Note: the PDK is modified. The flow below ran on ASAP7 with modified .lib files, in which the cells' delays, pin capacitances and power were randomly rescaled. The results are therefore not those of the original ASAP7. The other PDK files (.lef, .gds, wire RC) are unchanged.

**config.mk**
```make
export PLATFORM = asap7
export DESIGN_NAME = pe_stream_bg_flat
export DESIGN_NICKNAME = d
export VERILOG_FILES = /design/src/rtl/pe_stream_bg_if.sv /design/src/rtl/pe_stream_bg.sv /design/src/flat_wrapper.sv
export SDC_FILE = /design/constraint.sdc
export NUM_CORES = 1
export LEC_CHECK = 0
export ABC_AREA = 1
export BUFFER_PORTS_ARGS = -buffer_cell BUFx2_ASAP7_75t_R
export CAP_MARGIN = 20
export CORE_ASPECT_RATIO = 1.4
export CORE_UTILIZATION = 40
export CORNER = WC
export CTS_CLUSTER_SIZE = 14
export DETAILED_ROUTE_END_ITERATION = 7
export PLACE_DENSITY = 0.59
export SYNTH_ARGS = -nofsm -noshare
export SYNTH_HDL_FRONTEND = slang
export SYNTH_SLANG_ARGS = --single-unit
export WC_NLDM_LIB_FILES = /design/modified/asap7sc7p5t_AO_RVT_SS_nldm_211120.lib /design/modified/asap7sc7p5t_INVBUF_RVT_SS_nldm_220122.lib /design/modified/asap7sc7p5t_OA_RVT_SS_nldm_211120.lib /design/modified/asap7sc7p5t_SIMPLE_RVT_SS_nldm_211120.lib /design/modified/asap7sc7p5t_SEQ_RVT_SS_nldm_220123.lib
```
**constraint.sdc**
```tcl
# times in ps, capacitances in fF
create_clock -name Clk -period 1200 [get_ports Clk]
set_clock_uncertainty 15 [all_clocks]
set_input_delay 240 -clock Clk [delete_from_list [all_inputs] [get_ports Clk]]
set_output_delay 240 -clock Clk [all_outputs]
set_load 5 [all_outputs]
```
**src/rtl/pe_stream_bg_if.sv**
```systemverilog
// Stream and control bundle for the background-removal processing element.
// The slave side is the processing element; the master side is the frame controller / pixel source and sink.
interface pe_stream_bg_if #(
    parameter int PIX_W = 8
);
    logic             Start_Sum;
    logic             Start_BgRemoval;
    logic             Ack;
    logic             Mode;
    logic [PIX_W+1:0] Threshold;
    logic [PIX_W-1:0] Desired_r;
    logic [PIX_W-1:0] Desired_g;
    logic [PIX_W-1:0] Desired_b;

    logic             In_valid;
    logic             In_ready;
    logic [PIX_W-1:0] In_r;
    logic [PIX_W-1:0] In_g;
    logic [PIX_W-1:0] In_b;

    logic             Out_valid;
    logic             Out_ready;
    logic [PIX_W-1:0] Out_r;
    logic [PIX_W-1:0] Out_g;
    logic [PIX_W-1:0] Out_b;
    logic             Out_is_bg;

    logic [PIX_W-1:0] Bg_r;
    logic [PIX_W-1:0] Bg_g;
    logic [PIX_W-1:0] Bg_b;
    logic             Bg_valid;

    logic             Qi;
    logic             Qs;
    logic             Qsd;
    logic             Qbg;
    logic             Qbgd;

    modport slave (
        input  Start_Sum, Start_BgRemoval, Ack, Mode, Threshold, Desired_r, Desired_g, Desired_b,
        input  In_valid, In_r, In_g, In_b, Out_ready,
        output In_ready, Out_valid, Out_r, Out_g, Out_b, Out_is_bg,
        output Bg_r, Bg_g, Bg_b, Bg_valid, Qi, Qs, Qsd, Qbg, Qbgd
    );

    modport master (
        output Start_Sum, Start_BgRemoval, Ack, Mode, Threshold, Desired_r, Desired_g, Desired_b,
        output In_valid, In_r, In_g, In_b, Out_ready,
        input  In_ready, Out_valid, Out_r, Out_g, Out_b, Out_is_bg,
        input  Bg_r, Bg_g, Bg_b, Bg_valid, Qi, Qs, Qsd, Qbg, Qbgd
    );
endinterface

```
**src/rtl/pe_stream_bg.sv**
```systemverilog
// Streaming background-removal PE: a SUM pass averages NUM_PIX pixels into a background colour,
// a BGR pass classifies each streamed pixel by L1 distance to it and replaces or masks background pixels.
module pe_stream_bg #(
    parameter int PIX_W   = 8,
    parameter int LOG2_N  = 4,
    parameter int REG_OUT = 1
) (
    input  logic          Clk,
    input  logic          Reset_n,
    pe_stream_bg_if.slave bus
);
    localparam int NUM_PIX = 1 << LOG2_N;
    localparam int SUM_W   = PIX_W + LOG2_N;
    localparam int CNT_W   = LOG2_N + 1;

    if (REG_OUT != 1) begin : g_reg_out_check
        $error("pe_stream_bg: only REG_OUT=1 is implemented");
    end

    typedef enum logic [2:0] {S_INI, S_SUM, S_DONE_S, S_BGR, S_DONE_B} state_t;

    state_t             state_q, state_d;
    logic [CNT_W-1:0]   cnt_in_q, cnt_out_q;
    logic [SUM_W-1:0]   sum_r_q, sum_g_q, sum_b_q;
    logic [PIX_W-1:0]   bg_r_q, bg_g_q, bg_b_q;
    logic               bg_valid_q;
    logic               vld_p1;
    logic [PIX_W-1:0]   out_r_p1, out_g_p1, out_b_p1;
    logic               out_bg_p1;
    logic               in_ready, fire_in, fire_out, last_in, last_out;
    logic               is_bg_p0;
    logic [PIX_W+1:0]   dist_p0;

    function automatic logic [PIX_W-1:0] abs_diff(input logic [PIX_W-1:0] a, input logic [PIX_W-1:0] b);
        logic signed [PIX_W:0] d;
        logic        [PIX_W:0] m;
        d = signed'({1'b0, a}) - signed'({1'b0, b});
        m = (d < 0) ? -d : d;
        return m[PIX_W-1:0];
    endfunction

    function automatic logic [PIX_W+1:0] l1_dist(input logic [PIX_W-1:0] r, g, b, br, bgc, bb);
        return {2'b00, abs_diff(r, br)} + {2'b00, abs_diff(g, bgc)} + {2'b00, abs_diff(b, bb)};
    endfunction

    // Truncating average: NUM_PIX is a power of two, so the mean is the top PIX_W bits of the sum.
    function automatic logic [PIX_W-1:0] avg(input logic [SUM_W-1:0] s);
        return s[SUM_W-1:LOG2_N];
    endfunction

    assign last_in  = (cnt_in_q == CNT_W'(NUM_PIX - 1));
    assign last_out = (cnt_out_q == CNT_W'(NUM_PIX - 1));
    assign fire_in  = bus.In_valid && in_ready;
    assign fire_out = vld_p1 && bus.Out_ready;

    always_ff @(posedge Clk or negedge Reset_n) begin
        if (!Reset_n) state_q <= S_INI;
        else          state_q <= state_d;
    end

    always_comb begin
        state_d  = state_q;
        in_ready = 1'b0;
        case (state_q)
            S_INI: begin
                if (bus.Start_Sum)                        state_d = S_SUM;
                else if (bus.Start_BgRemoval && bg_valid_q) state_d = S_BGR;
            end
            S_SUM: begin
                in_ready = 1'b1;
                if (bus.In_valid && last_in) state_d = S_DONE_S;
            end
            S_DONE_S: if (bus.Ack) state_d = S_INI;
            S_BGR: begin
                // A stalled output blocks intake so the held pixel is never overwritten.
                in_ready = (cnt_in_q < CNT_W'(NUM_PIX)) && (!vld_p1 || bus.Out_ready);
                if (fire_out && last_out) state_d = S_DONE_B;
            end
            S_DONE_B: if (bus.Ack) state_d = S_INI;
            default:  state_d = S_INI;
        endcase
    end

    // Stage p0: classification of the pixel being accepted
    assign dist_p0  = l1_dist(bus.In_r, bus.In_g, bus.In_b, bg_r_q, bg_g_q, bg_b_q);
    assign is_bg_p0 = (dist_p0 <= bus.Threshold);

    always_ff @(posedge Clk or negedge Reset_n) begin
        if (!Reset_n) begin
            cnt_in_q   <= '0;
            cnt_out_q  <= '0;
            sum_r_q    <= '0;
            sum_g_q    <= '0;
            sum_b_q    <= '0;
            bg_r_q     <= '0;
            bg_g_q     <= '0;
            bg_b_q     <= '0;
            bg_valid_q <= 1'b0;
            vld_p1     <= 1'b0;
            out_r_p1   <= '0;
            out_g_p1   <= '0;
            out_b_p1   <= '0;
            out_bg_p1  <= 1'b0;
        end else begin
            case (state_q)
                S_INI: begin
                    cnt_in_q  <= '0;
                    cnt_out_q <= '0;
                    if (bus.Start_Sum) begin
                        sum_r_q <= '0;
                        sum_g_q <= '0;
                        sum_b_q <= '0;
                    end
                end
                S_SUM: if (fire_in) begin
                    if (last_in) begin
                        bg_r_q     <= avg(sum_r_q + SUM_W'(bus.In_r));
                        bg_g_q     <= avg(sum_g_q + SUM_W'(bus.In_g));
                        bg_b_q     <= avg(sum_b_q + SUM_W'(bus.In_b));
                        bg_valid_q <= 1'b1;
                        cnt_in_q   <= '0;
                    end else begin
                        sum_r_q  <= sum_r_q + SUM_W'(bus.In_r);
                        sum_g_q  <= sum_g_q + SUM_W'(bus.In_g);
                        sum_b_q  <= sum_b_q + SUM_W'(bus.In_b);
                        cnt_in_q <= cnt_in_q + CNT_W'(1);
                    end
                end
                S_BGR: begin
                    // Stage p1: registered output pixel
                    if (fire_in) begin
                        vld_p1    <= 1'b1;
                        out_bg_p1 <= is_bg_p0;
                        out_r_p1  <= is_bg_p0 ? (bus.Mode ? '0 : bus.Desired_r) : bus.In_r;
                        out_g_p1  <= is_bg_p0 ? (bus.Mode ? '0 : bus.Desired_g) : bus.In_g;
                        out_b_p1  <= is_bg_p0 ? (bus.Mode ? '0 : bus.Desired_b) : bus.In_b;
                        cnt_in_q  <= cnt_in_q + CNT_W'(1);
                    end else if (fire_out) begin
                        vld_p1 <= 1'b0;
                    end
                    if (fire_out) begin
                        if (last_out) begin
                            cnt_out_q <= '0;
                            cnt_in_q  <= '0;
                        end else begin
                            cnt_out_q <= cnt_out_q + CNT_W'(1);
                        end
                    end
                end
                default: ;
            endcase
        end
    end

    assign bus.In_ready  = in_ready;
    assign bus.Out_valid = vld_p1;
    assign bus.Out_r     = out_r_p1;
    assign bus.Out_g     = out_g_p1;
    assign bus.Out_b     = out_b_p1;
    assign bus.Out_is_bg = out_bg_p1;
    assign bus.Bg_r      = bg_r_q;
    assign bus.Bg_g      = bg_g_q;
    assign bus.Bg_b      = bg_b_q;
    assign bus.Bg_valid  = bg_valid_q;
    assign bus.Qi        = (state_q == S_INI);
    assign bus.Qs        = (state_q == S_SUM);
    assign bus.Qsd       = (state_q == S_DONE_S);
    assign bus.Qbg       = (state_q == S_BGR);
    assign bus.Qbgd      = (state_q == S_DONE_B);
endmodule

```
**src/flat_wrapper.sv**
```systemverilog
// flat-port wrapper written by rule: the top's interface ports become plain ports
module pe_stream_bg_flat 
#(
    parameter int PIX_W   = 8,
    parameter int LOG2_N  = 4,
    parameter int REG_OUT = 1
)
  (Clk, Reset_n, bus_Start_Sum, bus_Start_BgRemoval, bus_Ack, bus_Mode, bus_Threshold, bus_Desired_r, bus_Desired_g, bus_Desired_b, bus_In_valid, bus_In_r, bus_In_g, bus_In_b, bus_Out_ready, bus_In_ready, bus_Out_valid, bus_Out_r, bus_Out_g, bus_Out_b, bus_Out_is_bg, bus_Bg_r, bus_Bg_g, bus_Bg_b, bus_Bg_valid, bus_Qi, bus_Qs, bus_Qsd, bus_Qbg, bus_Qbgd);
  pe_stream_bg_if #(.PIX_W(PIX_W)) bus_i ();
  input  logic Clk;
  input  logic Reset_n;
  input wire logic [$bits(bus_i.Start_Sum)-1:0] bus_Start_Sum;
  input wire logic [$bits(bus_i.Start_BgRemoval)-1:0] bus_Start_BgRemoval;
  input wire logic [$bits(bus_i.Ack)-1:0] bus_Ack;
  input wire logic [$bits(bus_i.Mode)-1:0] bus_Mode;
  input wire logic [$bits(bus_i.Threshold)-1:0] bus_Threshold;
  input wire logic [$bits(bus_i.Desired_r)-1:0] bus_Desired_r;
  input wire logic [$bits(bus_i.Desired_g)-1:0] bus_Desired_g;
  input wire logic [$bits(bus_i.Desired_b)-1:0] bus_Desired_b;
  input wire logic [$bits(bus_i.In_valid)-1:0] bus_In_valid;
  input wire logic [$bits(bus_i.In_r)-1:0] bus_In_r;
  input wire logic [$bits(bus_i.In_g)-1:0] bus_In_g;
  input wire logic [$bits(bus_i.In_b)-1:0] bus_In_b;
  input wire logic [$bits(bus_i.Out_ready)-1:0] bus_Out_ready;
  output wire logic [$bits(bus_i.In_ready)-1:0] bus_In_ready;
  output wire logic [$bits(bus_i.Out_valid)-1:0] bus_Out_valid;
  output wire logic [$bits(bus_i.Out_r)-1:0] bus_Out_r;
  output wire logic [$bits(bus_i.Out_g)-1:0] bus_Out_g;
  output wire logic [$bits(bus_i.Out_b)-1:0] bus_Out_b;
  output wire logic [$bits(bus_i.Out_is_bg)-1:0] bus_Out_is_bg;
  output wire logic [$bits(bus_i.Bg_r)-1:0] bus_Bg_r;
  output wire logic [$bits(bus_i.Bg_g)-1:0] bus_Bg_g;
  output wire logic [$bits(bus_i.Bg_b)-1:0] bus_Bg_b;
  output wire logic [$bits(bus_i.Bg_valid)-1:0] bus_Bg_valid;
  output wire logic [$bits(bus_i.Qi)-1:0] bus_Qi;
  output wire logic [$bits(bus_i.Qs)-1:0] bus_Qs;
  output wire logic [$bits(bus_i.Qsd)-1:0] bus_Qsd;
  output wire logic [$bits(bus_i.Qbg)-1:0] bus_Qbg;
  output wire logic [$bits(bus_i.Qbgd)-1:0] bus_Qbgd;
  assign bus_i.Start_Sum = bus_Start_Sum;
  assign bus_i.Start_BgRemoval = bus_Start_BgRemoval;
  assign bus_i.Ack = bus_Ack;
  assign bus_i.Mode = bus_Mode;
  assign bus_i.Threshold = bus_Threshold;
  assign bus_i.Desired_r = bus_Desired_r;
  assign bus_i.Desired_g = bus_Desired_g;
  assign bus_i.Desired_b = bus_Desired_b;
  assign bus_i.In_valid = bus_In_valid;
  assign bus_i.In_r = bus_In_r;
  assign bus_i.In_g = bus_In_g;
  assign bus_i.In_b = bus_In_b;
  assign bus_i.Out_ready = bus_Out_ready;
  assign bus_In_ready = bus_i.In_ready;
  assign bus_Out_valid = bus_i.Out_valid;
  assign bus_Out_r = bus_i.Out_r;
  assign bus_Out_g = bus_i.Out_g;
  assign bus_Out_b = bus_i.Out_b;
  assign bus_Out_is_bg = bus_i.Out_is_bg;
  assign bus_Bg_r = bus_i.Bg_r;
  assign bus_Bg_g = bus_i.Bg_g;
  assign bus_Bg_b = bus_i.Bg_b;
  assign bus_Bg_valid = bus_i.Bg_valid;
  assign bus_Qi = bus_i.Qi;
  assign bus_Qs = bus_i.Qs;
  assign bus_Qsd = bus_i.Qsd;
  assign bus_Qbg = bus_i.Qbg;
  assign bus_Qbgd = bus_i.Qbgd;
  pe_stream_bg #(.PIX_W(PIX_W), .LOG2_N(LOG2_N), .REG_OUT(REG_OUT)) u_core (.Clk(Clk), .Reset_n(Reset_n), .bus(bus_i));
endmodule
```
**asap7_excerpts/config.mk**
```make
# Some lines of asap7/config.mk
# A value set with ?= is a default, which the design's own settings replace.
export DONT_USE_CELLS          = *x1p*_ASAP7* *xp*_ASAP7*
export DONT_USE_CELLS          += SDF* ICG*
export MIN_ROUTING_LAYER       ?= M2
export MIN_CLK_ROUTING_LAYER   ?= M4
export MAX_ROUTING_LAYER       ?= M7
```
**asap7_excerpts/tech.lef**
```lef
# Some lines of asap7/lef/asap7_tech_1x_201209.lef
LAYER M2
  TYPE ROUTING ;
  DIRECTION HORIZONTAL ;
  WIDTH 0.018 ;
  PITCH 0.045 0.036 ;
END M2
LAYER M3
  TYPE ROUTING ;
  DIRECTION VERTICAL ;
  PITCH 0.036 ;
  WIDTH 0.018 ;
END M3
LAYER M4
  TYPE ROUTING ;
  DIRECTION HORIZONTAL ;
  PITCH 0.048 ;
  WIDTH 0.024 ;
END M4
LAYER M5
  TYPE ROUTING ;
  DIRECTION VERTICAL ;
  PITCH 0.048 ;
  WIDTH 0.024 ;
END M5
LAYER M6
  TYPE ROUTING ;
  DIRECTION HORIZONTAL ;
  PITCH 0.064 ;
  WIDTH 0.032 ;
END M6
LAYER M7
  TYPE ROUTING ;
  DIRECTION VERTICAL ;
  PITCH 0.064 ;
  WIDTH 0.032 ;
  TYPE ROUTING ;
  DIRECTION VERTICAL ;
END M7
# Some lines of asap7/lef/asap7sc7p5t_28_R_1x_220121a.lef
SITE asap7sc7p5t
  CLASS CORE ;
  SIZE 0.054 BY 0.270 ;
END asap7sc7p5t
```
**asap7_excerpts/setRC.tcl**
```tcl
# Some lines of asap7/setRC.tcl
# kohm/um and fF/um, for estimates until the routed wires are extracted.
set_layer_rc -layer M2 -resistance 4.62311E-02 -capacitance 1.84542E-01
set_layer_rc -layer M3 -resistance 3.63251E-02 -capacitance 1.53955E-01
set_layer_rc -layer M4 -resistance 2.03083E-02 -capacitance 1.89434E-01
set_layer_rc -layer M5 -resistance 1.93005E-02 -capacitance 1.71593E-01
set_layer_rc -layer M6 -resistance 1.18619E-02 -capacitance 1.76146E-01
set_layer_rc -layer M7 -resistance 1.25311E-02 -capacitance 1.47030E-01
set_wire_rc -signal -resistance 3.23151E-02 -capacitance 1.73323E-01
set_wire_rc -clock -resistance 5.13971E-02 -capacitance 1.44549E-01
```
**asap7_excerpts/modified/cells.lib**
```liberty
/* modified .lib (not the original values) */
/* An excerpt, not the whole library; the values are the modified ones that the flow read. It holds,
   for a selection of cell families, the type with the most instances after synthesis (run 1). It
   also covers part of the worst setup path after layout (run 1). Delay tables are given for some
   arcs of that path, cut to the rows and columns near its slews and loads. Of an arc's conditions,
   only those that set its delay on the path are kept. The other tables are samples, cut to their
   first index points. Units and nominal conditions, the same in each file, are given once.
   Everything else is left out. */
/* /design/modified/asap7sc7p5t_AO_RVT_SS_nldm_211120.lib (modified) */
library (asap7sc7p5t_AO_RVT_SS_nldm_211120) {
  delay_model : table_lookup;
  capacitive_load_unit (1,ff);
  leakage_power_unit : "1pW";
  time_unit : "1ps";
  voltage_unit : "1V";
  nom_voltage : 0.63;
  lu_table_template (delay_template_7x7_x1) {
    variable_1 : input_net_transition;
    variable_2 : total_output_net_capacitance;
  }
  cell (AO21x1_ASAP7_75t_R) {
    area : 0.08748;
    leakage_power () {
      value : 1723.22;
    }
    pin (Y) {
      direction : output;
      function : "(A1 * A2) + (B)";
    }
    pin (A1) {
      direction : input;
      capacitance : 0.39617;
    }
    pin (A2) {
      direction : input;
      capacitance : 0.406754;
    }
    pin (B) {
      direction : input;
      capacitance : 0.407439;
    }
  }
  cell (AOI21x1_ASAP7_75t_R) {
    area : 0.11664;
    pin (Y) {
      direction : output;
      function : "(!A1 * !B) + (!A2 * !B)";
      timing () {
        related_pin : "B";
        timing_sense : negative_unate;
        timing_type : combinational;
        when : "(A1 * !A2)";
        cell_rise (delay_template_7x7_x1) {
          index_1 ("20, 40");
          index_2 ("0.36, 0.72");
          values ( \
            "20.309, 23.1802", \
            "25.4784, 29.2679" \
          );
        }
      }
    }
    pin (A1) {
      direction : input;
      capacitance : 0.792677;
    }
    pin (A2) {
      direction : input;
      capacitance : 0.681721;
    }
    pin (B) {
      direction : input;
      capacitance : 0.821089;
    }
  }
}
/* /design/modified/asap7sc7p5t_INVBUF_RVT_SS_nldm_220122.lib (modified) */
library (asap7sc7p5t_INVBUF_RVT_SS_nldm_211120) {
  lu_table_template (delay_template_7x7_x1) {
    variable_1 : input_net_transition;
    variable_2 : total_output_net_capacitance;
  }
  cell (BUFx2_ASAP7_75t_R) {
    area : 0.0729;
    leakage_power () {
      value : 2508.25;
    }
    pin (Y) {
      direction : output;
      function : "A";
    }
    pin (A) {
      direction : input;
      capacitance : 0.38494;
    }
  }
  cell (BUFx3_ASAP7_75t_R) {
    area : 0.08748;
    pin (Y) {
      direction : output;
      function : "A";
      timing () {
        related_pin : "A";
        timing_sense : positive_unate;
        timing_type : combinational;
        cell_rise (delay_template_7x7_x1) {
          index_1 ("5, 10, 20");
          index_2 ("2.88, 5.76, 11.52");
          values ( \
            "24.8796, 31.4369, 43.8311", \
            "26.6008, 33.1708, 45.5708", \
            "30.2596, 36.8205, 49.2161" \
          );
        }
      }
    }
    pin (A) {
      direction : input;
      capacitance : 0.446657;
    }
  }
  cell (INVx1_ASAP7_75t_R) {
    area : 0.04374;
    leakage_power () {
      value : 728.373;
    }
    pin (Y) {
      direction : output;
      function : "!A";
      timing () {
        related_pin : "A";
        timing_sense : negative_unate;
        timing_type : combinational;
        cell_fall (delay_template_7x7_x1) {
          index_1 ("10, 20, 40");
          index_2 ("0.72, 1.44");
          values ( \
            "13.2508, 17.787", \
            "17.5841, 22.7874", \
            "23.711, 31.0642" \
          );
        }
      }
    }
    pin (A) {
      direction : input;
      capacitance : 0.54404;
    }
  }
}
/* /design/modified/asap7sc7p5t_OA_RVT_SS_nldm_211120.lib (modified) */
library (asap7sc7p5t_OA_RVT_SS_nldm_211120) {
  lu_table_template (delay_template_7x7_x1) {
    variable_1 : input_net_transition;
    variable_2 : total_output_net_capacitance;
  }
  cell (OAI21x1_ASAP7_75t_R) {
    area : 0.11664;
    leakage_power () {
      value : 2100.13;
    }
    pin (Y) {
      direction : output;
      function : "(!A1 * !A2) + (!B)";
      timing () {
        related_pin : "A1";
        timing_sense : negative_unate;
        timing_type : combinational;
        cell_rise (delay_template_7x7_x1) {
          index_1 ("5, 10");
          index_2 ("0.72, 1.44");
          values ( \
            "19.1924, 25.1311", \
            "20.9841, 26.8947" \
          );
        }
      }
    }
    pin (A1) {
      direction : input;
      capacitance : 0.73005;
    }
    pin (A2) {
      direction : input;
      capacitance : 0.620801;
    }
    pin (B) {
      direction : input;
      capacitance : 0.828968;
    }
  }
}
/* /design/modified/asap7sc7p5t_SIMPLE_RVT_SS_nldm_211120.lib (modified) */
library (asap7sc7p5t_SIMPLE_RVT_SS_nldm_211120) {
  lu_table_template (delay_template_7x7_x1) {
    variable_1 : input_net_transition;
    variable_2 : total_output_net_capacitance;
  }
  power_lut_template (power_template_7x7_x1) {
    variable_1 : input_transition_time;
    variable_2 : total_output_net_capacitance;
  }
  cell (AND2x2_ASAP7_75t_R) {
    area : 0.08748;
    leakage_power () {
      value : 4833.1;
    }
    pin (Y) {
      direction : output;
      function : "(A * B)";
      timing () {
        related_pin : "A";
        timing_sense : positive_unate;
        timing_type : combinational;
        cell_rise (delay_template_7x7_x1) {
          index_1 ("5, 10");
          index_2 ("1.44, 2.88");
          values ( \
            "33.148, 39.7945", \
            "34.8184, 41.4616" \
          );
        }
      }
    }
    pin (A) {
      direction : input;
      capacitance : 0.308772;
    }
    pin (B) {
      direction : input;
      capacitance : 0.338368;
    }
  }
  cell (FAx1_ASAP7_75t_R) {
    area : 0.20412;
    leakage_power () {
      value : 3305.18;
    }
    pin (CON) {
      direction : output;
      function : "(!A * !B) + (!A * !CI) + (!B * !CI)";
      timing () {
        related_pin : "B";
        timing_sense : negative_unate;
        timing_type : combinational;
        when : "(!A * CI)";
        cell_rise (delay_template_7x7_x1) {
          index_1 ("20, 40");
          index_2 ("0.72, 1.44, 2.88");
          values ( \
            "31.3912, 39.9098, 56.7664", \
            "36.7292, 45.2428, 61.8636" \
          );
        }
      }
    }
    pin (SN) {
      direction : output;
      function : "(A * B * !CI) + (A * !B * CI) + (!A * B * CI) + (!A * !B * !CI)";
    }
    pin (A) {
      direction : input;
      capacitance : 1.51328;
    }
    pin (B) {
      direction : input;
      capacitance : 1.65579;
    }
    pin (CI) {
      direction : input;
      capacitance : 1.25649;
    }
  }
  cell (NAND2x1_ASAP7_75t_R) {
    area : 0.08748;
    leakage_power () {
      value : 1387.06;
    }
    pin (Y) {
      direction : output;
      function : "(!A) + (!B)";
      timing () {
        related_pin : "B";
        timing_sense : negative_unate;
        timing_type : combinational;
        cell_rise (delay_template_7x7_x1) {
          index_1 ("5, 10, 20, 40, 80");
          index_2 ("0.72, 1.44, 2.88");
          values ( \
            "10.3945, 14.5072, 22.4194", \
            "11.7273, 15.8872, 23.8248", \
            "14.7403, 18.7485, 26.7682", \
            "19.4086, 24.6857, 32.9469", \
            "25.8494, 33.0222, 44.2054" \
          );
        }
      }
      internal_power () {
        related_pin : "B";
        rise_power (power_template_7x7_x1) {
          index_1 ("5, 10");
          index_2 ("0.72, 1.44");
          values ( \
            "0.0959971, 0.0989997", \
            "0.0920545, 0.0958142" \
          );
        }
      }
    }
    pin (A) {
      direction : input;
      capacitance : 0.619682;
    }
    pin (B) {
      direction : input;
      capacitance : 0.619377;
    }
  }
  cell (NOR2x1_ASAP7_75t_R) {
    area : 0.08748;
    leakage_power () {
      value : 2204.62;
    }
    pin (Y) {
      direction : output;
      function : "(!A * !B)";
      timing () {
        related_pin : "B";
        timing_sense : negative_unate;
        timing_type : combinational;
        cell_fall (delay_template_7x7_x1) {
          index_1 ("20, 40");
          index_2 ("1.44, 2.88");
          values ( \
            "15.232, 20.8626", \
            "20.3833, 26.8045" \
          );
        }
      }
      internal_power () {
        related_pin : "B";
        rise_power (power_template_7x7_x1) {
          index_1 ("5, 10");
          index_2 ("0.72, 1.44, 2.88");
          values ( \
            "0.159366, 0.161685, 0.162959", \
            "0.155093, 0.157875, 0.160203" \
          );
        }
      }
    }
    pin (A) {
      direction : input;
      capacitance : 0.911999;
    }
    pin (B) {
      direction : input;
      capacitance : 0.926984;
    }
  }
  cell (OR2x2_ASAP7_75t_R) {
    area : 0.08748;
    leakage_power () {
      value : 3918.46;
    }
    pin (Y) {
      direction : output;
      function : "(A) + (B)";
      timing () {
        related_pin : "A";
        timing_sense : positive_unate;
        timing_type : combinational;
        cell_rise (delay_template_7x7_x1) {
          index_1 ("5, 10");
          index_2 ("1.44, 2.88");
          values ( \
            "28.6251, 34.4477", \
            "30.6914, 36.5085" \
          );
        }
      }
    }
    pin (A) {
      direction : input;
      capacitance : 0.350045;
    }
    pin (B) {
      direction : input;
      capacitance : 0.360248;
    }
  }
  cell (TIEHIx1_ASAP7_75t_R) {
    area : 0.04374;
    leakage_power () {
      value : 1.27523;
    }
    pin (H) {
      direction : output;
      function : "1";
    }
  }
  cell (XOR2x2_ASAP7_75t_R) {
    area : 0.16038;
    leakage_power () {
      value : 5858.92;
    }
    pin (Y) {
      direction : output;
      function : "(A * !B) + (!A * B)";
      timing () {
        related_pin : "A";
        timing_sense : positive_unate;
        timing_type : combinational;
        when : "!B";
        cell_rise (delay_template_7x7_x1) {
          index_1 ("5, 10, 20");
          index_2 ("1.44, 2.88, 5.76");
          values ( \
            "37.904, 44.91, 56.9812", \
            "39.5754, 46.5664, 58.6291", \
            "42.4545, 49.4453, 61.4885" \
          );
        }
      }
    }
    pin (A) {
      direction : input;
      capacitance : 0.737112;
    }
    pin (B) {
      direction : input;
      capacitance : 0.784006;
    }
  }
}
/* /design/modified/asap7sc7p5t_SEQ_RVT_SS_nldm_220123.lib (modified) */
library (asap7sc7p5t_SEQ_RVT_SS_nldm_220123) {
  lu_table_template (delay_template_7x7) {
    variable_1 : input_net_transition;
    variable_2 : total_output_net_capacitance;
  }
  power_lut_template (passive_power_template_7x1) {
    variable_1 : input_transition_time;
  }
  cell (DFFASRHQNx1_ASAP7_75t_R) {
    area : 0.37908;
    leakage_power () {
      value : 5646.19;
    }
    pin (QN) {
      direction : output;
      function : "IQN";
      timing () {
        related_pin : "CLK";
        timing_sense : non_unate;
        timing_type : rising_edge;
        cell_rise (delay_template_7x7) {
          index_1 ("5, 10, 20");
          index_2 ("0.72, 1.44, 2.88");
          values ( \
            "63.3453, 70.1752, 81.5005", \
            "64.8926, 71.7348, 83.0568", \
            "68.016, 74.8647, 86.1882" \
          );
        }
      }
    }
    pin (CLK) {
      direction : input;
      capacitance : 0.373225;
      internal_power () {
        when : "(!D * !RESETN * !SETN * !QN)";
        rise_power (passive_power_template_7x1) {
          index_1 ("5, 10, 20");
          values ( \
            "0.169814, 0.168557, 0.166565" \
          );
        }
      }
    }
    pin (D) {
      direction : input;
      capacitance : 0.453917;
    }
    pin (RESETN) {
      direction : input;
      capacitance : 0.605461;
    }
    pin (SETN) {
      direction : input;
      capacitance : 0.882713;
    }
    ff (IQN,IQNN) {
      clear : "!SETN";
      clocked_on : "CLK";
      next_state : "!D";
      preset : "!RESETN";
    }
  }
}
```
# results with the modified .lib
The excerpt's cells in the synthesized netlist (run 1)

Cells by type:

| cell                          | number | area (um^2) |
|---|---|---|
| NAND2x1                       | 249    | 21.783 |
| INVx1                         | 167    | 7.305 |
| NOR2x1                        | 111    | 9.710 |
| DFFASRHQNx1                   | 100    | 37.908 |
| BUFx2                         | 94     | 6.853 |
| AO21x1                        | 83     | 7.261 |
| XOR2x2                        | 48     | 7.698 |
| FAx1                          | 22     | 4.491 |
| AND2x2                        | 18     | 1.575 |
| OAI21x1                       | 13     | 1.516 |
| AOI21x1                       | 11     | 1.283 |
| OR2x2                         | 4      | 0.350 |
| BUFx3                         | 2      | 0.175 |
| TIEHIx1                       | 1      | 0.044 |
| types not in the excerpt (26) | 321    | 43.448 |
| total                         | 1244   | 151.399 |

Slew, load and delay along the final worst setup path (run 1)

With extracted wires. A load is pins plus wire; the timer also models wire resistance, so a delay can differ from the table's value at that load.

Kind: input port to flip-flop
Input arrival: 240.0 ps

Arc by arc:

| cell           | arc       | transitions  | wire delay to the input (ps) | input transition (ps) | load capacitance (fF) | arc delay (ps) |
|---|---|---|---|---|---|---|
| BUFx3          | A to Y    | rise to rise | 0.0                          | 0.1                   | 4.92                  | 27.3 |
| NOR2x1         | B to Y    | rise to fall | 1.4                          | 30.4                  | 1.69                  | 18.9 |
| FAx1           | B to CON  | fall to rise | 0.0                          | 27.9                  | 1.20                  | 39.1 |
| INVx2          | A to Y    | rise to fall | 0.1                          | 61.9                  | 2.58                  | 34.2 |
| FAx1           | A to CON  | fall to rise | 0.2                          | 36.7                  | 2.00                  | 48.6 |
| FAx1           | CON to SN | rise to fall | 0.0                          | 79.8                  | 0.89                  | 30.2 |
| BUFx6f         | A to Y    | fall to fall | 0.1                          | 44.7                  | 2.64                  | 35.8 |
| INVx2          | A to Y    | fall to rise | 0.2                          | 12.5                  | 1.52                  | 15.9 |
| NAND2x1        | A to Y    | rise to fall | 0.0                          | 19.2                  | 0.67                  | 11.9 |
| NAND2x1        | B to Y    | fall to rise | 0.1                          | 12.4                  | 1.99                  | 19.5 |
| NAND3x1        | A to Y    | rise to fall | 0.2                          | 33.1                  | 0.71                  | 13.9 |
| NAND2x1        | A to Y    | fall to rise | 0.1                          | 16.1                  | 2.50                  | 25.6 |
| (+10 left out) | -         | -            | -                            | -                     | -                     | - |
| MAJx2          | A to Y    | fall to fall | 0.0                          | 16.2                  | 1.74                  | 38.5 |
| FAx1           | B to SN   | fall to fall | 0.1                          | 18.3                  | 1.67                  | 80.1 |
| NAND2x1        | B to Y    | fall to rise | 0.1                          | 75.5                  | 0.62                  | 24.2 |
| INVx1          | A to Y    | rise to fall | 0.0                          | 26.5                  | 0.90                  | 21.0 |
| AOI21x1        | B to Y    | fall to rise | 0.1                          | 21.1                  | 0.64                  | 22.9 |
| NAND2x1        | A to Y    | rise to fall | 0.0                          | 26.5                  | 1.37                  | 16.0 |
| NAND2x2        | B to Y    | fall to rise | 0.1                          | 16.1                  | 4.07                  | 20.6 |
| NAND2x2        | A to Y    | rise to fall | 1.3                          | 34.1                  | 6.27                  | 24.1 |
| BUFx6f         | A to Y    | fall to fall | 1.2                          | 39.4                  | 6.35                  | 37.6 |
| NAND2x2        | B to Y    | fall to rise | 2.7                          | 21.1                  | 0.81                  | 13.3 |
| NAND3x1        | C to Y    | rise to fall | 0.1                          | 20.4                  | 1.29                  | 16.1 |
| NAND2x2        | A to Y    | fall to rise | 0.1                          | 44.2                  | 0.51                  | 20.3 |

Arrival: 1181.2 ps
Data required time: 1233.5 ps
Setup slack: 52.3 ps

# results with the modified .lib
==> out/qor.csv, run 1 <==
metric,value,unit
cts_buffers,9,
grt_max_degree,84,
hold_depth,1,
drive_gt1_frac,0.2845,
drc,0,
rsz0062_at_grt,false,
r2r_start,u_core.bus.Bg_g[1],
syn_area_per_cell,0.1217,um^2
yosysTopAreaCell,DFFASRHQNx1,
power_density,2238,mW/mm^2
synth_area_leaders,"DFFASRHQNx1, NAND2x1, NAND3x1, NAND2x2, NOR2x1",
synthArstFlopShare,1.000,
cp_slowest_cell,FAx1,
start_util,0.4066,
grt_usage,0.08222,
die_h,25.02,um
grt_pass1_vias,9461,
pre_cts_ws,-67.29,ps
netlist_instances,1244,
relSlewSlack,0.1884,
hold_end,u_core.sum_b_q[2],
arrival,1181,ps
ys_types,40,
critPathCaptureType,flop,
max_freq,871.3,MHz
clock-sinks,100,
drt-wirelength-per-cell,1.951,um
synth_seq_cells,100,
yosysSeqAreaShare,0.2504,
r2r-end,u_core.bus.Out_g[0],
synth_top_area_frac,0.2504,
diodes,0,
drt_wl_total,3084,um
io_buffers,122,
antenna_left,0,
min_from,u_core.sum_b_q[2],
drtPass1Iterations,4,
cts_buffer_depth,2,
cts_root_buffer,BUFx8,
finalCritPeriodShare,0.9564,
crit_required,1234,ps
r2r_setup_slack,118,ps
dp_cells,1560,
grt_pass1_wl,4842,um
crit_fanout,6,
drv_slew,0,
leakage,2189,nW
hp-class,reg -> reg,
status,"finished, final reports clean",
routed_via_density,6.323,
worstSetupPathType,in -> reg,
cp_common_cell,NAND2x1,
final_nets,1496,
yosysWarnings,1,
syn2layout_area_growth,11.77,%
fin_cells,1581,
io_pins,123,
path_clk_slew,25,ps
drtIter0Drc,184,
syn-cell-area,151.4,um^2
gp_congestion,0.5578,
yosysMostFrequentCell,NAND2x1,
die-width,18.44,um
n_fill_cell,2022,
cts_tree,built,
critPathLaunchType,primary input,
row_count,84,
maxCapViolCount,0,
synth_ff_type,DFFASRHQNx1,
vias,9996,
dp_hpwl,2517,um
gr-total-overflow,0,
tightestPinTransition,259.7,ps
ff2ff_path_depth,31,
fin_crit,1148,ps
ys_top_cells_by_count,"NAND2x1, INVx1, NOR2x1, DFFASRHQNx1",
htree_levels,3,
setup_viol,0,
hold_violations,0,
core_area,372.3,um^2
regArea,37.91,um^2
max_stage_delay,80,ps
die_area,461.4,um^2
vdd_drop_max,0.8479,mV
final.setup.worst_slack,52.35,ps
multi_input_area,95.60,um^2
clkLatencyLatePin,76,ps
[registers in the layout (all words and copies together) (netlist names)]
| name | flops |
|---|---|
| u_core.bus.Bg_b | 8 |
| u_core.bus.Bg_g | 8 |
| u_core.bus.Bg_r | 8 |
| u_core.bus.Bg_valid | 1 |
| u_core.bus.Out_b | 8 |
| u_core.bus.Out_g | 8 |
| u_core.bus.Out_is_bg | 1 |
| u_core.bus.Out_r | 8 |
| u_core.bus.Out_valid | 1 |
| u_core.cnt_in_q | 5 |
| u_core.cnt_out_q | 5 |
| u_core.state_q | 3 |
| u_core.sum_b_q | 12 |
| u_core.sum_g_q | 12 |
| u_core.sum_r_q | 12 |
[placed cells by master, fill, tap and decap left out, types with 18 or more instances in the layout]
cell,n
XOR2x2,48
AO21x1,83
AND2x2,18
TIEHIx1,100
FAx1,22
NOR2x1,110
NAND2x2,71
DFFASRHQNx1,100
AO22x1,31
INVx2,27
NAND2x1,247
INVx1,161
BUFx6f,39
NAND3x1,94
BUFx2,120
[worst max-delay path by stage]
stage                      startpoint             endpoint
after floorplan           bus_In_g[0]  u_core.bus.Out_b[1]
after global placement    bus_In_g[0]  u_core.bus.Out_r[0]
after detailed placement  bus_In_r[1]  u_core.bus.Out_r[4]
after CTS                 bus_In_r[1]  u_core.bus.Out_g[1]
after global routing      bus_In_g[1]  u_core.bus.Out_g[0]
final                     bus_In_r[0]  u_core.bus.Out_g[0]
[per-stage QoR]
step             util  instance area (um^2)  hold WS [ps]  total power, mW  setup TNS [ps]
6_report       0.4545                 169.2         59.45           0.3786               0
3_3_place_gp   0.4462                 166.1         57.57           0.3271           -1169
3_5_place_dp   0.4462                 166.1         59.02           0.3294           -1594
2_1_floorplan       -                 155.9         55.69           0.2917         -0.2360
4_1_cts        0.4519                 168.3         59.38           0.3786               0
5_1_grt        0.4545                 169.2         60.63           0.3984               0
[kinds of logic (layout without fill, tap and decap cells)]
logic type	after synthesis	after routing	share of synthesized area
compound gates	168	168	0.1176
xor+xnor	67	67	0.07136
fa+ha+maj	28	28	0.03486
buf+inv	308	378	0.1190
flops	100	100	0.2504
other cells	1	100	0.0002889
simple gates	572	572	0.4065
[layer usage]
| layer | vias to the layer above | GRT usage | wire, um |
|---|---|---|---|
| M1 | 3955 | - | - |
| M2 | 5607 | 0.1828 | 1189 |
| M3 | 365 | 0.1757 | 1618 |
| M4 | 69 | 0.01785 | 189 |
| M5 | 0 | 0.02168 | 87 |
| M6 | 0 | 0 | 0 |
| M7 | - | 0 | 0 |
[cell type report]
| cell class | instances | area share |
|---|---|---|
| Timing Repair Buffer | 161 | 0.08694 |
| Tie cell | 100 | 0.02585 |
| Tap cell | 168 | 0.02895 |
| Multi-Input combinational cell | 835 | 0.5650 |
| Clock inverter | 4 | 0.001637 |
| Clock buffer | 12 | 0.01086 |
| Sequential cell | 100 | 0.2240 |
| Inverter | 201 | 0.05678 |
[worst max-delay path: cells and delay by family]
family	cells	cell delay, ps
XOR/XNOR	1	55
adder cells (fa/ha/maj)	5	276
AND/OR/NAND/NOR	18	323
buffers and inverters	7	218
AO/OA/AOI/OAI	2	59
[where the power goes]
group / switching [mW] / internal (mW)
Clock: 0.0242 / 0.0240
Sequential: 0.0144 / 0.0776
Combinational: 0.140 / 0.0960
Total: 0.179 / 0.198
[timing repair]
action / in CTS / in global routing
resized for setup: 0 / 17
hold buffers: 0 / 0
setup buffers: 0 / 3
endpoints found under the setup margin: 0 / 25
Note: power is estimated with default switching activity, not from simulation.
==> inputs of run 2 (changes only) <==
--- a/config.mk
+++ b/config.mk
@@ -13,7 +13,8 @@
 export CORNER = WC
 export CTS_CLUSTER_SIZE = 14
 export DETAILED_ROUTE_END_ITERATION = 7
-export PLACE_DENSITY = 0.59
+export HOLD_SLACK_MARGIN = 12.0
+export PLACE_DENSITY = 0.57
 export SYNTH_ARGS = -nofsm -noshare
 export SYNTH_HDL_FRONTEND = slang
 export SYNTH_SLANG_ARGS = --single-unit
==> constraint.sdc (replaced) <==
# times in ps, capacitances in fF
create_clock -name Clk -period 1450 [get_ports Clk]
set_clock_uncertainty 15 [all_clocks]
set_input_delay 290 -clock Clk [delete_from_list [all_inputs] [get_ports Clk]]
set_output_delay 290 -clock Clk [all_outputs]
set_load 5 [all_outputs]
# results with the modified .lib
==> run 2 against run 1 <==
  * Via count fell by 0.53%
  * Worst hold slack got worse by 0.46 ps
  * Clock power fell by 17%
  * Die area did not move
  * Combinational power fell by 20%
  * Power fell by 19%
  * Sequential share of layout area rose by 0.59 points
  * First-iteration DRC count rose by 2.7%
  * Largest cell class unchanged
  * Largest power group unchanged
==> out/qor.csv, run 2 (synthesis gave the netlist of run 1 again) <==
metric,value,unit
rsz0062_at_grt,false,
io_buffers,122,
start_util,0.4066,
vdd_drop_max,0.9411,mV
worstSetupPathType,in -> reg,
clock-sinks,100,
status,"finished, final reports clean",
drv_slew,0,
drtPass1Iterations,3,
routed_via_density,6.407,
drc,0,
final_common_cell,NAND2x1,
tns,0,ps
gr-total-overflow,0,
r2r_setup_slack,293,ps
drtIter0Drc,189,
core_area,372.3,um^2
hold_violations,0,
io_pins,123,
crit_required,1487,ps
gp_congestion,0.5588,
syn2layout_area_growth,8.879,%
finalCritPeriodShare,0.9049,
vias,9943,
critPathLaunchType,primary input,
clkLatencyLatePin,77,ps
grt_usage,0.08237,
die_area,461.4,um^2
hold_buffers,0,
diodes,0,
path_clk_slew,26,ps
final_nets,1467,
arrival,1349,ps
max_freq,762.1,MHz
relSlewSlack,0.1778,
grt_pass1_vias,9386,
die-width,18.44,um
fin_cells,1552,
fin_crit,1312,ps
leakage,2059,nW
grt_max_degree,76,
mostFrequentLayoutCells,"NAND2x1, INVx1, BUFx2",
htree_levels,3,
cts_resized,0,
dp_cells,1536,
die_h,25.02,um
drt-wirelength-per-cell,1.975,um
max_stage_delay,98,ps
hp-class,reg -> reg,
critPathCaptureType,flop,
cp_common_cell,NAND2x1,
tightestPinTransition,263.1,ps
dp_hpwl,2504,um
cts_tree,built,
cts_buffers,9,
grt_pass1_wl,4830,um
maxCapViolCount,0,
drive_gt1_frac,0.2637,
antenna_left,0,
reg_top3,"u_core.sum_b_q (12), u_core.sum_g_q (12), u_core.sum_r_q (12)",
n_fill_cell,2039,
crit_fanout,13,
power_density,1860,mW/mm^2
drt_wl_total,3065,um
cp_slowest_cell,FAx1,
cts_root_buffer,BUFx8,
setup_viol,0,
cts_buffer_depth,2,
row_count,84,
post-cts-setup-buffers,0,
## run 2: critical path, delay by kind of cell
family                     cells  cell delay (ps)
and+or+nand+nor               19              375
buffers and inverters          6              213
adders and majority gates      5              343
AOI/OAI and AO/OA              3              119
## run 2: report_power, final
part / switching, mW / total, mW / internal [mW]
clock network: 0.0214 / 0.0402 / 0.0187
logic: 0.115 / 0.190 / 0.0733
registers: 0.0119 / 0.0765 / 0.0642
total: 0.148 / 0.307 / 0.156
## run 2: path summary, 6_finish.rpt
check | end | startpoint | cells past startpoint
max | u_core.bus.Out_b[0] | bus_In_g[1] | 33
min | u_core.sum_g_q[2] | u_core.sum_g_q[2] | 1
max reg2reg | u_core.bus.Out_b[0] | u_core.bus.Bg_g[1] | 32
min reg2reg | u_core.sum_g_q[2] | u_core.sum_g_q[2] | 1
max in group asynchronous | u_core.sum_r_q[7] | Reset_n | 2
min in group asynchronous | u_core.cnt_out_q[1] | Reset_n | 1
## run 2: layout make-up
type	instances	area, um^2	area share
timing repair buffer	132	10.38	0.06298
tap	168	4.899	0.02972
sequential	100	37.91	0.2300
tie	100	4.374	0.02653
multi-input combinational	835	95.43	0.5789
clock buffer	9	1.575	0.009552
clock inverter	7	0.7727	0.004688
inverter	201	9.506	0.05767
## run 2: metal layers
metal,share of wire,track usage,wire (um)
M2,0.39,0.1846,1183
M3,0.52,0.1747,1581
M4,0.069,0.01717,211
M5,0.029,0.02246,89
M6,0,0,0
M7,0,0,0
## run 2: through the flow
step | power, mW | setup slack (ps) | area (um^2) | hold slack (ps) | util
4_1_cts | 0.3090 | 141.6 | 164.8 | 59.08 | 0.4427
5_1_grt | 0.3231 | 77.45 | 164.8 | 61.98 | 0.4427
3_5_place_dp | 0.2684 | 56.77 | 162.5 | 58.50 | 0.4364
3_3_place_gp | 0.2667 | 69.61 | 162.5 | 57.60 | 0.4364
2_1_floorplan | 0.2415 | 176.7 | 155.7 | 55.69 | -
6_report | 0.3066 | 137.8 | 164.8 | 58.99 | 0.4427
==> inputs of run 3 (changes only) <==
--- a/config.mk
+++ b/config.mk
@@ -15,6 +15,7 @@
 export DETAILED_ROUTE_END_ITERATION = 7
 export HOLD_SLACK_MARGIN = 12.0
 export PLACE_DENSITY = 0.57
+export RECOVER_POWER = 50
 export SYNTH_ARGS = -nofsm -noshare
 export SYNTH_HDL_FRONTEND = slang
 export SYNTH_SLANG_ARGS = --single-unit
# results with the modified .lib
==> run 3 against run 2 <==
  * The run now ends with slew limit unresolved
  * Power hardly changed
  * Die area did not move
  * Design area hardly changed
  * Cell count did not move
==> out/qor.csv, run 3 (synthesis gave the netlist of run 1 again) <==
metric,value,unit
crit_required,1487,ps
max_freq,762.1,MHz
hold_depth,1,
max_stage_delay,98,ps
core_area,372.3,um^2
relSlewSlack,-0.5073,
rsz0062_at_grt,false,
drc,0,
power_density,1861,mW/mm^2
leakage,2056,nW
setup_viol,0,
path_clk_slew,26,ps
cts_buffer_depth,2,
htree_levels,3,
io_buffers,122,
mostFrequentLayoutCells,"NAND2x1, INVx1, BUFx2",
hold_violations,0,
cts_tree,built,
n_fill_cell,2042,
tns,0,ps
critPathLaunchType,primary input,
diodes,0,
r2r-end,u_core.bus.Out_b[0],
syn2layout_area_growth,8.811,%
final_nets,1467,
min_from,u_core.sum_g_q[2],
cts_buffers,9,
tightestPinTransition,482.3,ps
drv_slew,76,
die_area,461.4,um^2
r2r_start,u_core.bus.Bg_g[1],
drtPass1Iterations,3,
routed_via_density,6.403,
clock-sinks,100,
place_area,162.5,um^2
drtIter0Drc,189,
grt_pass1_wl,4830,um
cp_slowest_cell,FAx1,
hold_ws,58.99,ps
drt-wirelength-per-cell,1.975,um
failed_checks,slew limit,
grt_pass1_vias,9386,
row_count,84,
dp_hpwl,2504,um
hold_end,u_core.sum_g_q[2],
status,"complete, but fails checks",
critPathCaptureType,flop,
die_h,25.02,um
hp-class,reg -> reg,
vdd_drop_max,0.9411,mV
start_util,0.4066,
gr-total-overflow,0,
clkLatencyLatePin,77,ps
cp_common_cell,NAND2x1,
io_pins,123,
post-cts-setup-buffers,0,
fin_crit,1312,ps
grt_usage,0.08237,
r2r_setup_slack,293,ps
crit_fanout,13,
drive_gt1_frac,0.2637,
regArea,37.91,um^2
multi_input_area,95.43,um^2
finalCritPeriodShare,0.9049,
maxCapViolCount,0,
vias,9937,
die-width,18.44,um
hold_buffers,0,
reg_top3,"u_core.sum_b_q (12), u_core.sum_g_q (12), u_core.sum_r_q (12)",
cts_root_buffer,BUFx8,
cts_resized,0,
arrival,1349,ps
worstSetupPathType,in -> reg,
final_common_cell,NAND2x1,
drt_wl_total,3065,um
grt_max_degree,76,
finalInstanceArea,164.7,um^2
antenna_left,0,
gp_congestion,0.5588,
ff2ff_path_depth,32,
==> run 3: cell types whose count changed in the layout (fill, tap and decap cells not counted) <==
cell,change
BUFx4,-1
BUFx2,+2
BUFx6f,-1
==> run 3: how the worst max path moves through the flow <==
stage,startpoint,end,slack [ps],depth (start not counted)
CTS,bus_In_g[1],u_core.bus.Out_b[0],142,33
global route,bus_In_g[1],u_core.bus.Out_b[0],77,32
floorplan,bus_In_g[1],u_core.bus.Out_b[0],177,31
finish,bus_In_g[1],u_core.bus.Out_b[0],138,33
global placement,bus_In_g[1],u_core.bus.Out_b[0],70,33
detailed placement,bus_In_g[1],u_core.bus.Out_r[7],57,33
==> run 3: area by class of cell <==
class / count / area share
clock inverter: 7 / 0.004691
inverter: 201 / 0.05770
multi-input combinational: 835 / 0.5793
tap: 168 / 0.02974
clock buffer: 9 / 0.009558
tie: 100 / 0.02655
timing repair buffer: 132 / 0.06240
sequential: 100 / 0.2301
==> run 3: worst max-delay path, delay by kind of cell <==
kind	cells	cell delay [ps]
compound gates	3	119
buf+inv	6	213
simple gates	19	375
fa+ha+maj	5	343
==> run 3: through the flow <==
step | power (mW) | instances | setup WS [ps] | util
after floorplan | 0.2415 | 1343 | 176.7 | -
after global placement | 0.2667 | 1536 | 69.61 | 0.4364
after detailed placement | 0.2684 | 1536 | 56.77 | 0.4364
after CTS | 0.3090 | 1552 | 141.6 | 0.4427
after global routing | 0.3231 | 1552 | 77.45 | 0.4425
final | 0.3066 | 1552 | 137.9 | 0.4425
==> run 3: per-layer routing <==
layer	wire length, um	up-vias	track usage	share of wire
M1	-	3899	-	-
M7	0	-	0	0
M6	0	0	0	0
M5	89	0	0.02246	0.029
M3	1580	423	0.1747	0.52
M4	211	70	0.01717	0.069
M2	1184	5545	0.1846	0.39
==> run 3: where the power goes <==
group,total (mW),internal [mW],switching (mW)
registers,0.0765,0.0643,0.0119
logic,0.190,0.0733,0.115
clock network,0.0402,0.0187,0.0214
total,0.307,0.156,0.148
